File: config.mk
export PLATFORM = ihp-sg13g2
export DESIGN_NAME = data_buff_rd_ctrl
export DESIGN_NICKNAME = d
export VERILOG_FILES = /design/src/rtl/data_buff_rd_ctrl.sv
export SDC_FILE = /design/constraint.sdc
export NUM_CORES = 1
export LEC_CHECK = 0
export ABC_AREA = 1
export BUFFER_PORTS_ARGS = -buffer_cell sg13g2_buf_2
export CORE_AREA = 24 24 186 189
export CTS_BUF_LIST = sg13g2_buf_4
export DETAILED_ROUTE_END_ITERATION = 8
export DIE_AREA = 0 0 210 213
export PLACE_DENSITY = 0.81
export SYNTH_ARGS = -nofsm -noshare
export SYNTH_HDL_FRONTEND = slang
export SYNTH_SLANG_ARGS = --single-unit
File: constraint.sdc
create_clock -name clk -period 6.4 [get_ports clk]
set_input_delay 1.28 -clock clk [delete_from_list [all_inputs] [get_ports clk]]
set_output_delay 1.28 -clock clk [all_outputs]
set_load 0.01 [all_outputs]
File: src/rtl/data_buff_rd_ctrl.sv
// rtl/data_buff_rd_ctrl.sv - read sequencer from column buffer FIFO to PE array
// Streams kernel_size^2 elements per window through a 2-entry skid, tagging window boundaries.
module data_buff_rd_ctrl #(
    parameter int DATA_WIDTH = 16,
    parameter int CNT_WIDTH  = 16
) (
    input  logic                  clk,
    input  logic                  rst,
    input  logic                  start,
    input  logic [7:0]            kernel_size,
    input  logic [CNT_WIDTH-1:0]  num_windows,
    input  logic                  fifo_empty,
    input  logic [DATA_WIDTH-1:0] fifo_rdata,
    output logic                  fifo_rd_en,
    output logic [DATA_WIDTH-1:0] pe_data,
    output logic                  PE_VALID,
    input  logic                  PE_READY,
    output logic                  pe_first,
    output logic                  pe_last,
    output logic                  busy,
    output logic                  done
);

    typedef enum logic [1:0] {IDLE, STREAM, DRAIN, FIN} state_t;

    state_t                  state_q;
    logic                    busy_q, done_q;
    logic [CNT_WIDTH-1:0]    total_q, nwin_q;
    logic [CNT_WIDTH-1:0]    rd_elem_q, rd_win_q, out_elem_q, out_win_q;
    logic [1:0]              skid_cnt_q;
    logic                    rd_pend_q;
    logic [DATA_WIDTH-1:0]   skid0_q, skid1_q;

    logic [15:0]             ks_sq;
    logic [2:0]              inflight;
    logic                    accept, rd_room, last_rd, out_last_elem, job_last_acc, job_ok;

    assign ks_sq         = {8'd0, kernel_size} * {8'd0, kernel_size};
    assign job_ok        = (kernel_size != 8'd0) && (num_windows != '0);
    assign PE_VALID      = (skid_cnt_q != 2'd0);
    assign pe_data       = skid0_q;
    assign accept        = PE_VALID & PE_READY;
    // Entries already held or on their way from the FIFO must leave room for the new read.
    assign inflight      = {1'b0, skid_cnt_q} + {2'b0, rd_pend_q};
    assign rd_room       = inflight < (3'd2 + {2'b0, accept});
    assign fifo_rd_en    = (state_q == STREAM) & ~fifo_empty & rd_room;
    assign last_rd       = (rd_win_q == nwin_q - 1'b1) && (rd_elem_q == total_q - 1'b1);
    assign out_last_elem = (out_elem_q == total_q - 1'b1);
    assign job_last_acc  = accept & out_last_elem & (out_win_q == nwin_q - 1'b1);
    assign pe_first      = PE_VALID & (out_elem_q == '0);
    assign pe_last       = PE_VALID & out_last_elem;
    assign busy          = busy_q;
    assign done          = done_q;

    always_ff @(posedge clk or posedge rst) begin
        if (rst) begin
            state_q <= IDLE;
            busy_q  <= 1'b0;
            done_q  <= 1'b0;
            total_q <= '0;
            nwin_q  <= '0;
        end else begin
            case (state_q)
                IDLE: begin
                    if (start) begin
                        total_q <= CNT_WIDTH'(ks_sq);
                        nwin_q  <= num_windows;
                        if (job_ok) begin
                            state_q <= STREAM;
                            busy_q  <= 1'b1;
                        end else begin
                            state_q <= FIN;
                            done_q  <= 1'b1;
                        end
                    end
                end
                STREAM: begin
                    if (fifo_rd_en && last_rd) begin
                        state_q <= DRAIN;
                    end
                end
                DRAIN: begin
                    if (job_last_acc) begin
                        state_q <= FIN;
                        busy_q  <= 1'b0;
                        done_q  <= 1'b1;
                    end
                end
                FIN: begin
                    state_q <= IDLE;
                    done_q  <= 1'b0;
                end
                default: state_q <= IDLE;
            endcase
        end
    end

    always_ff @(posedge clk or posedge rst) begin
        if (rst) begin
            rd_elem_q  <= '0;
            rd_win_q   <= '0;
            out_elem_q <= '0;
            out_win_q  <= '0;
        end else if (state_q == IDLE) begin
            rd_elem_q  <= '0;
            rd_win_q   <= '0;
            out_elem_q <= '0;
            out_win_q  <= '0;
        end else begin
            if (fifo_rd_en) begin
                if (rd_elem_q == total_q - 1'b1) begin
                    rd_elem_q <= '0;
                    rd_win_q  <= rd_win_q + 1'b1;
                end else begin
                    rd_elem_q <= rd_elem_q + 1'b1;
                end
            end
            if (accept) begin
                if (out_last_elem) begin
                    out_elem_q <= '0;
                    out_win_q  <= out_win_q + 1'b1;
                end else begin
                    out_elem_q <= out_elem_q + 1'b1;
                end
            end
        end
    end

    // Skid entry 0 is always the head; pops shift entry 1 forward.
    always_ff @(posedge clk or posedge rst) begin
        if (rst) begin
            rd_pend_q  <= 1'b0;
            skid_cnt_q <= 2'd0;
            skid0_q    <= '0;
            skid1_q    <= '0;
        end else begin
            rd_pend_q <= fifo_rd_en;
            case ({rd_pend_q, accept})
                2'b10: begin
                    if (skid_cnt_q == 2'd0) skid0_q <= fifo_rdata;
                    else                    skid1_q <= fifo_rdata;
                    skid_cnt_q <= skid_cnt_q + 2'd1;
                end
                2'b01: begin
                    skid0_q    <= skid1_q;
                    skid_cnt_q <= skid_cnt_q - 2'd1;
                end
                2'b11: begin
                    if (skid_cnt_q == 2'd1) begin
                        skid0_q <= fifo_rdata;
                    end else begin
                        skid0_q <= skid1_q;
                        skid1_q <= fifo_rdata;
                    end
                end
                default: ;
            endcase
        end
    end

    skid_no_overflow: assert property (@(posedge clk) disable iff (rst)
        !(rd_pend_q && !accept && skid_cnt_q == 2'd2));

endmodule

==> results of run 1 <==
-- layer usage --
layer	global-route usage, %	vias up	share of wire, %
Metal1	-	3957	-
Metal2	19.38	3169	52
Metal3	12.50	147	45
Metal4	0.02963	0	2.9
Metal5	0	-	0
-- cell usage in the layout, fill, tap and decap left out, types with 24 or more instances in the layout --
cell type	n
buf_2	66
nand2_1	152
a21oi_1	68
nor3_1	45
dfrbpq_1	134
nand3_1	70
buf_4	49
inv_1	159
nor2_1	109
o21ai_1	52
xnor2_1	86
buf_1	55
xor2_1	24
-- sequential cells by signal (all words and copies together), names as in the netlist, 2 cells and up --
register	flops
out_win_q	16
total_q	15
nwin_q	16
skid1_q	16
out_elem_q	16
pe_data	16
rd_elem_q	16
state_q	2
rd_win_q	16
skid_cnt_q	2
-- critical path, cell delays in order, from the launching register on --
cell and delay (ps):
dfrbpq_1 220, nor2_2 110, nand4_1 210, nor2_2 140, inv_2 60, nor3_2 120, nand2b_2 80, nor2_2 90
nand2b_2 80, nor3_2 100, xor2_1 200, xnor2_1 130, nand4_1 170, nor3_1 120, buf_2 130
-- where the power goes --
part / internal [mW] / switching (mW)
registers: 1.51 / 0.122
clock network: 0.281 / 0.216
logic: 0.392 / 0.555
total: 2.18 / 0.893
-- per-stage QoR --
step / power, mW / utilization (%) / worst slack, ps / cells
2_1_floorplan: 2.355 / - / 2623 / 1104
3_3_place_gp: 2.548 / 61.02 / 2884 / 1187
3_5_place_dp: 2.589 / 61.02 / 2824 / 1187
4_1_cts: 3.086 / 63.85 / 2749 / 1242
5_1_grt: 3.252 / 63.85 / 2469 / 1242
6_report: 3.075 / 63.85 / 2772 / 1242
-- path summary, 6_finish.rpt --
| check | cells after the start | end | slack, ps | startpoint |
|---|---|---|---|---|
| setup / recovery | 14 | pe_last | 2770 | total_q[0]$_DFFE_PP0P_ |
| hold / removal | 2 | busy$_DFFE_PP0P_ | 290 | busy$_DFFE_PP0P_ |
| setup reg to reg | 19 | rd_win_q[15]$_DFFE_PP0P_ | 3690 | total_q[0]$_DFFE_PP0P_ |
| hold reg to reg | 2 | busy$_DFFE_PP0P_ | 290 | busy$_DFFE_PP0P_ |
| max in group asynchronous | 7 | total_q[4]$_DFFE_PP0P_ | 4070 | rst |
| min in group asynchronous | 2 | pe_data[11]$_DFFE_PP0P_ | 1100 | rst |
-- area by class of cell --
class	instances	area share (%)
multi-input combinational	777	45.46
clock buffer	49	4.236
inverter	155	5.069
sequential	134	39.10
timing repair buffer	121	5.944
clock inverter	6	0.1945
-- cells by family (layout without fill, tap and decap cells) --
kind of cell | Yosys count | after routing
simple gates | 499 | 499
buf+inv | 193 | 331
compound gates | 148 | 148
flops | 134 | 134
xor+xnor | 110 | 110
mux | 20 | 20
==> impl_metrics.yaml, run 1 <==
synth:
  postSynthAreaPerCell_sq_um: 14.03
  synth_top_cell_area_share_pct: 42.39
  synth_top_cell_by_area: "dfrbpq_1"
  synth_nets: 1149
  synthFlopType: "dfrbpq_1"
  synth_comb_area_leader: "simple AND/OR/NAND/NOR gates"
  ys_ff_latch: 134
  synthTopCellsByCount: "inv_1 (153), nand2_1 (152), dfrbpq_1 (134)"
  yosysUniqueCellTypes: 34
  synth-xor-area-share_pct: 10.31
  synth_mux_area_share_pct: 2.343
  synth_area_leaders: "dfrbpq_1 (42%), xnor2_1 (8.1%), nand2_1 (7.1%)"
  synth.most_common_cell: "inv_1"
  synth_compound_area_share_pct: 9.123
  syn_inst: 1104
  synthSimpleGateAreaFrac_pct: 27.50
  yosysWarnings: 1
  syn_area_sq_mm: 0.01549
  synth-seq-area-share_pct: 42.39
layout:
  layout.nets: 1283
  fill_cells: 1413
  area_delta_synth_final_pct: 8.412
  layout.area.seq_sq_mm: 0.006565
  diodes: 0
  multi_input_area_sq_mm: 0.007631
  final_cell_area_sq_mm: 0.01679
  drive_gt1_share_pct: 12.72
worst_setup_path:
  path_max_fanout: 5
  crit_required_ps: 5120
  start_kind: "register"
  crit_type: "register to primary output"
  cp-end-kind: "primary output"
  cp.arrival_ps: 2350
clock_network:
  clk_pin_slew_ps: 40
  clock_latency_ps: 390
  numCtsBuffers: 49
  ctsHoldBuffers: 0
  cts_resized: 0
  cts_tree: "built"
  cts-root-buf: "buf_4"
  clockBufferDepth: 3
  htree_levels: 5
  numClockSinks: 134
  cts_setup_buffers: 0
route:
  route.metal3.wl_um: 11760
  drt_wl_total_um: 26110
  ant_nets: 0
  drtIter0Drc: 404
  dr.pass1.iters: 5
  drc: 0
  via_per_inst: 5.856
  routedWlPerCell_um: 21.02
  wl_metal4_um: 764
  route.vias.total: 7273
  wl_metal2_um: 13580
hold_path:
  hold_path.class: "register to register"
die:
  ios: 67
  die_area_sq_mm: 0.04473
  start_util_pct: 58.90
  chipWidth_um: 210
  taps: 0
  core_sq_mm: 0.02629
  fp.dieH_um: 213
  num_rows: 43
place:
  gp_congestion: 0.5496
  hpwl_um: 21070
  port-buffer-count: 66
  dpl-instance-area_sq_mm: 0.01604
sta:
  rsz0062_at_grt: "no"
  setup_tns_ps: 0
  tightestPinTransition_ps: 734.2
  drv_fanout: 1
  fmax_mhz: 275.6
  slew_viol_final: 0
  setup_viol: 0
  min_period_over_period_pct: 56.69
  finalCriticalPeriod_ps: 3628
  finalHoldViolCount: 0
  finClkSkew_ps: 13.38
  maxSlewHeadroom_pct: 70.72
  whs_ps: 289.9
flow_run:
  maxCapViolCount: 0
global_route:
  grt_usage_pct: 7.783
  antenna_found_initial: 0
  grt_pass1_wl_um: 42210
  grt_max_degree: 17
  gr-total-overflow: 0
  grt_pass1_vias: 7163
outcome:
  violations: "max-fanout violations"
  status: "finished, violations left"
power_and_ir_drop:
  p_leak_nw: 662.4
  vdd_ir_drop_max_mv: 1.726
  power_density_mw_per_mm2: 183.2
Power figures use the tool's default switching activity.
==> run 2, diff against run 1 <==
Settings changed: CORE_AREA 24 24 186 189 to 24 24 192 195, DIE_AREA 0 0 210 213 to 0 0 216 219, PLACE_DENSITY 0.81 to 0.79.
Clock period 6.4 ns to 3.1 ns, I/O delays scaled along.
==> run 2 against run 1 <==
The run still ends with max-fanout violations unresolved. Sequential share of layout area down 0.28 points. Count of clock-buffer cells in the layout unchanged. Critical path depth unchanged. Cell count up 1.3%. Critical path type unchanged. Largest power group unchanged.
==> impl_metrics.yaml, run 2 (synthesized netlist as in run 1, its figures left out) <==
sta:
  finalCriticalPeriod_ps: 2915
  finalWorstSetupSlack_ps: 185.0
  tightestPinTransition_ps: 429.6
  setup_viol: 0
  fmax_mhz: 343.1
  finClkSkew_ps: 12.34
  finalHoldViolCount: 0
  maxSlewHeadroom_pct: 82.87
  slew_viol_final: 0
  setup_tns_ps: 0
  drv_fanout: 1
  min_period_over_period_pct: 94.03
die:
  taps: 0
  ios: 67
  start_util_pct: 55.42
  core_sq_mm: 0.02794
  fp.dieH_um: 219
  die_area_sq_mm: 0.04730
  chipWidth_um: 216
  num_rows: 44
global_route:
  grt_pass1_wl_um: 42960
  grt_max_degree: 17
  antenna_found_initial: 0
  grt_usage_pct: 7.474
  grt_pass1_vias: 7201
  gr-total-overflow: 0
power_and_ir_drop:
  vdd_ir_drop_max_mv: 5.046
  clkPwrFrac_pct: 16.2
  power_mw: 6.385
  p_switching_mw: 1.856
  p_sw_share_pct: 29.06
  power_density_mw_per_mm2: 377.3
  p_int_mw: 4.528
  p_comb_share_pct: 31.1
  seq_power_share_pct: 52.7
  p_leak_nw: 767.0
worst_setup_path:
  crit_type: "register to primary output"
  path_max_fanout: 5
  start_kind: "register"
  cp.arrival_ps: 2290
  crit_required_ps: 2480
  cp-end-kind: "primary output"
layout:
  final_cell_area_sq_mm: 0.01692
  multi_input_area_sq_mm: 0.007639
  final_cell_mix: "inv_1 (158), nand2_1 (152), dfrbpq_1 (132)"
  layout.nets: 1299
  final_cells: 1258
  area_delta_synth_final_pct: 9.268
  layout.area.seq_sq_mm: 0.006568
  drive_gt1_share_pct: 13.04
  diodes: 0
  fill_cells: 1498
  mostFrequentLayoutCell: "inv_1"
place:
  dpl-instance-area_sq_mm: 0.01606
  port-buffer-count: 66
  hpwl_um: 21020
  dp.cells: 1189
  gp_congestion: 0.5285
  place_worst_setup_slack_ps: 362.1
clock_network:
  clockBufferDepth: 3
  numCtsBuffers: 49
  htree_levels: 5
  cts_tree: "built"
  clk_pin_slew_ps: 40
  cts-root-buf: "buf_4"
  clock_latency_ps: 390
  numClockSinks: 134
outcome:
  violations: "max-fanout violations"
  status: "finished, violations left"
route:
  via_per_inst: 5.782
  routedWlPerCell_um: 21.20
  drc: 0
  route.vias.total: 7274
  drt_wl_total_um: 26680
  dr.pass1.iters: 4
  drtIter0Drc: 432
  ant_nets: 0
hold_path:
  hold_path.class: "register to register"
flow_run:
  maxCapViolCount: 0
run 2: path summary, 6_finish.rpt:
| check | slack (ps) | endpoint | start | depth (start not counted) |
|---|---|---|---|---|
| setup / recovery | 190 | pe_last | total_q[0]$_DFFE_PP0P_ | 14 |
| min in group asynchronous | 500 | pe_data[15]$_DFFE_PP0P_ | rst | 2 |
| max in group asynchronous | 1780 | nwin_q[8]$_DFFE_PP0P_ | rst | 5 |
| setup reg to reg | 280 | rd_win_q[11]$_DFFE_PP0P_ | total_q[0]$_DFFE_PP0P_ | 23 |
| hold reg to reg | 300 | pe_data[3]$_DFFE_PP0P_ | pe_data[3]$_DFFE_PP0P_ | 2 |
| hold / removal | 300 | pe_data[3]$_DFFE_PP0P_ | pe_data[3]$_DFFE_PP0P_ | 2 |
run 2: what timing repair did:
| action | in CTS | in global routing |
|---|---|---|
| endpoints found under the setup margin | 1 | 1 |
| gates resized for setup | 1 | 2 |
| hold endpoints to repair | 0 | 0 |
| setup buffers | 1 | 13 |
| pin swaps | 1 | 6 |
| hold buffers | 0 | 0 |
run 2: cell type report:
| type | instances | share of cell area (%) |
|---|---|---|
| Clock inverter | 6 | 0.1930 |
| Multi-Input combinational cell | 777 | 45.14 |
| Clock buffer | 49 | 4.203 |
| Timing Repair Buffer | 137 | 6.605 |
| Inverter | 155 | 5.040 |
| Sequential cell | 134 | 38.82 |
run 2: power by group through the flow:
stage	Clock [mW]	Sequential (mW)	Combinational, mW
after floorplan	0	3.34	1.51
after global placement	0	3.37	1.90
after detailed placement	0	3.39	1.95
after CTS	1.05	3.37	1.97
after global routing	1.13	3.41	2.22
final	1.03	3.37	1.98
run 2: critical path: stages (launching register included):
cell	delay [ps]
dfrbpq_2	210
nor2_2	90
nand4_1	160
nor2_2	100
inv_2	40
nor3_2	140
nand2b_2	90
nor2_2	90
nand2b_2	80
nor3_2	110
xor2_1	200
xnor2_1	120
nand4_1	170
nor3_2	180
buf_2	120
run 2: routing by layer:
layer	wire [um]	global-route usage, %	up-vias	part of all wire, %
Metal5	8	0	-	0.030
Metal4	858	0.4825	4	3.2
Metal3	12230	12.23	136	46
Metal2	13580	17.86	3146	51
Metal1	-	-	3988	-
run 2: metrics by stage:
stage | util [%] | hold slack [ps]
floorplan | - | 274.7
global placement | 57.49 | 284.9
detailed placement | 57.49 | 285.3
CTS | 60.21 | 300.1
global route | 60.56 | 315.3
finish | 60.56 | 298.5
==> run 3, diff against run 2 <==
==> constraint.sdc (replaced) <==
create_clock -name clk -period 3.1 [get_ports clk]
set_input_delay 0.31 -clock clk [delete_from_list [all_inputs] [get_ports clk]]
set_output_delay 0.31 -clock clk [all_outputs]
set_load 0.01 [all_outputs]
==> run 3 against run 2 <==
The flow still finishes with violations (max-fanout violations). Clock skew rose by 4.6 ps. Flip-flop and latch count is the same. Critical path depth stayed put. Sequential power about the same. Hold slack worse by 200 ps. Worst setup slack better by 190 ps.
==> impl_metrics.yaml, run 3 (synthesized netlist as in run 1, its figures left out) <==
outcome:
  violations: "max-fanout violations"
  status: "finished, violations left"
place:
  hpwl_um: 21030
  place_worst_setup_slack_ps: 501.2
  gp_congestion: 0.5556
  port-buffer-count: 66
worst_setup_path:
  path_buf_inv: 2
  crit_type: "register to primary output"
  rr_startpoint: "total_q[0]$_DFFE_PP0P_"
  r2r_end: "rd_win_q[10]$_DFFE_PP0P_"
  cp_top_family: "simple AND/OR/NAND/NOR gates"
  start_kind: "register"
  cp.arrival_ps: 2410
  worst-r2r-setup-slack_ps: 480
  path_max_fanout: 5
  crit_required_ps: 2790
  worst-r2r-cell-count: 20
  crit_path_frequent_cell: "nor2_2"
  cp-end-kind: "primary output"
  critical_path.cell_chain: "nor2_2 > nand4_1 > nor2_2 > inv_2 > nor3_2 > nand2b_2 > nor2_2 > nand2b_2 > nor3_2 > xor2_1 > xnor2_1 > nand4_1 > nor3_1 > buf_2"
  cpMaxStageDelayCell: "nor3_1"
  cp.depth: 14
  startpoint: "total_q[0]$_DFFE_PP0P_"
  slowest_delay_ps: 240
route:
  ant_nets: 0
  wl_metal4_um: 645
  via_per_inst: 5.844
  route.metal3.wl_um: 12410
  drt_wl_total_um: 26230
  dr.pass1.iters: 5
  route.vias.total: 7282
  drc: 0
  drtIter0Drc: 346
  wl_metal2_um: 13170
  routedWlPerCell_um: 21.05
sta:
  finalCriticalPeriod_ps: 2725
  tightestPinTransition_ps: 402.8
  finalWorstSetupSlack_ps: 375.3
  finalHoldViolCount: 0
  maxSlewHeadroom_pct: 83.94
  finClkSkew_ps: 16.92
  min_period_over_period_pct: 87.89
  drv_fanout: 1
  setup_viol: 0
  rsz0062_at_grt: "no"
  fmax_mhz: 367.0
  slew_viol_final: 0
  setup_tns_ps: 0
layout:
  diodes: 0
  final_cell_mix: "inv_1 (159), nand2_1 (152), dfrbpq_1 (134)"
  layout.nets: 1287
  fill_cells: 1525
  mostFrequentLayoutCell: "inv_1"
  drive_gt1_share_pct: 12.76
  area_delta_synth_final_pct: 8.612
hold_path:
  whs_path_depth: 3
  min_from: "num_windows[12]"
  hold_path.class: "input pin to register"
  worstHoldEndpoint: "nwin_q[12]$_DFFE_PP0P_"
power_and_ir_drop:
  vdd_ir_drop_max_mv: 6.731
  power_density_mw_per_mm2: 376.8
  p_leak_nw: 764.6
die:
  die_area_sq_mm: 0.04730
  core_sq_mm: 0.02794
  ios: 67
  num_rows: 44
  start_util_pct: 55.42
  taps: 0
  chipWidth_um: 216
  fp.dieH_um: 219
flow_run:
  maxCapViolCount: 0
clock_network:
  clk_pin_slew_ps: 40
  cts_tree: "built"
  numCtsBuffers: 49
  clockBufferDepth: 3
  cts_setup_buffers: 0
  ctsHoldBuffers: 0
  cts_resized: 0
  cts-root-buf: "buf_4"
  numClockSinks: 134
  htree_levels: 5
  clock_latency_ps: 390
global_route:
  grt_pass1_wl_um: 42920
  gr-total-overflow: 0
  grt_pass1_vias: 7292
  grt_max_degree: 17
  grt_usage_pct: 7.416
  antenna_found_initial: 0
==> run 3: cell type report <==
type	count	area, sq um	share of cell area (%)
clock inverters	6	32.66	0.1942
clock buffers	49	711.2	4.229
flip-flops and latches	134	6565	39.03
multi-input cells	777	7631	45.37
inverters	155	851.0	5.059
repair buffers	125	1029	6.116
==> run 3: worst max path at each step <==
| stage | endpoint |
|---|---|
| 2_1_floorplan | busy$_DFFE_PP0P_ |
| 3_3_place_gp | out_win_q[14]$_DFFE_PP0P_ |
| 3_5_place_dp | rd_win_q[10]$_DFFE_PP0P_ |
| 4_1_cts | pe_last |
| 5_1_grt | pe_last |
| 6_report | pe_last |
==> run 3: worst min-delay path, stage by stage <==
cell,delay (ps)
buf_2,60
nand2_1,40
o21ai_1,40
==> run 3: through the flow <==
step	cell area [sq um]	std cells	total power, mW	hold slack (ps)	utilization, %
after floorplan	15490	1104	4.862	274.7	-
after global placement	16080	1191	5.277	276.0	57.53
after detailed placement	16080	1191	5.340	283.9	57.53
after CTS	16820	1246	6.374	71.80	60.19
after global routing	16820	1246	6.719	57.48	60.19
final	16820	1246	6.338	100.0	60.19
==> run 3: metal layers <==
metal	GRT usage (%)	part of all wire, %
Metal2	17.19	50
Metal3	12.87	47
Metal4	0.04640	2.5
Metal5	0	0
==> run 3: power by group <==
part | switching, mW | internal, mW | total, mW
logic | 1.13 | 0.812 | 1.95
registers | 0.254 | 3.12 | 3.37
clock network | 0.441 | 0.581 | 1.02
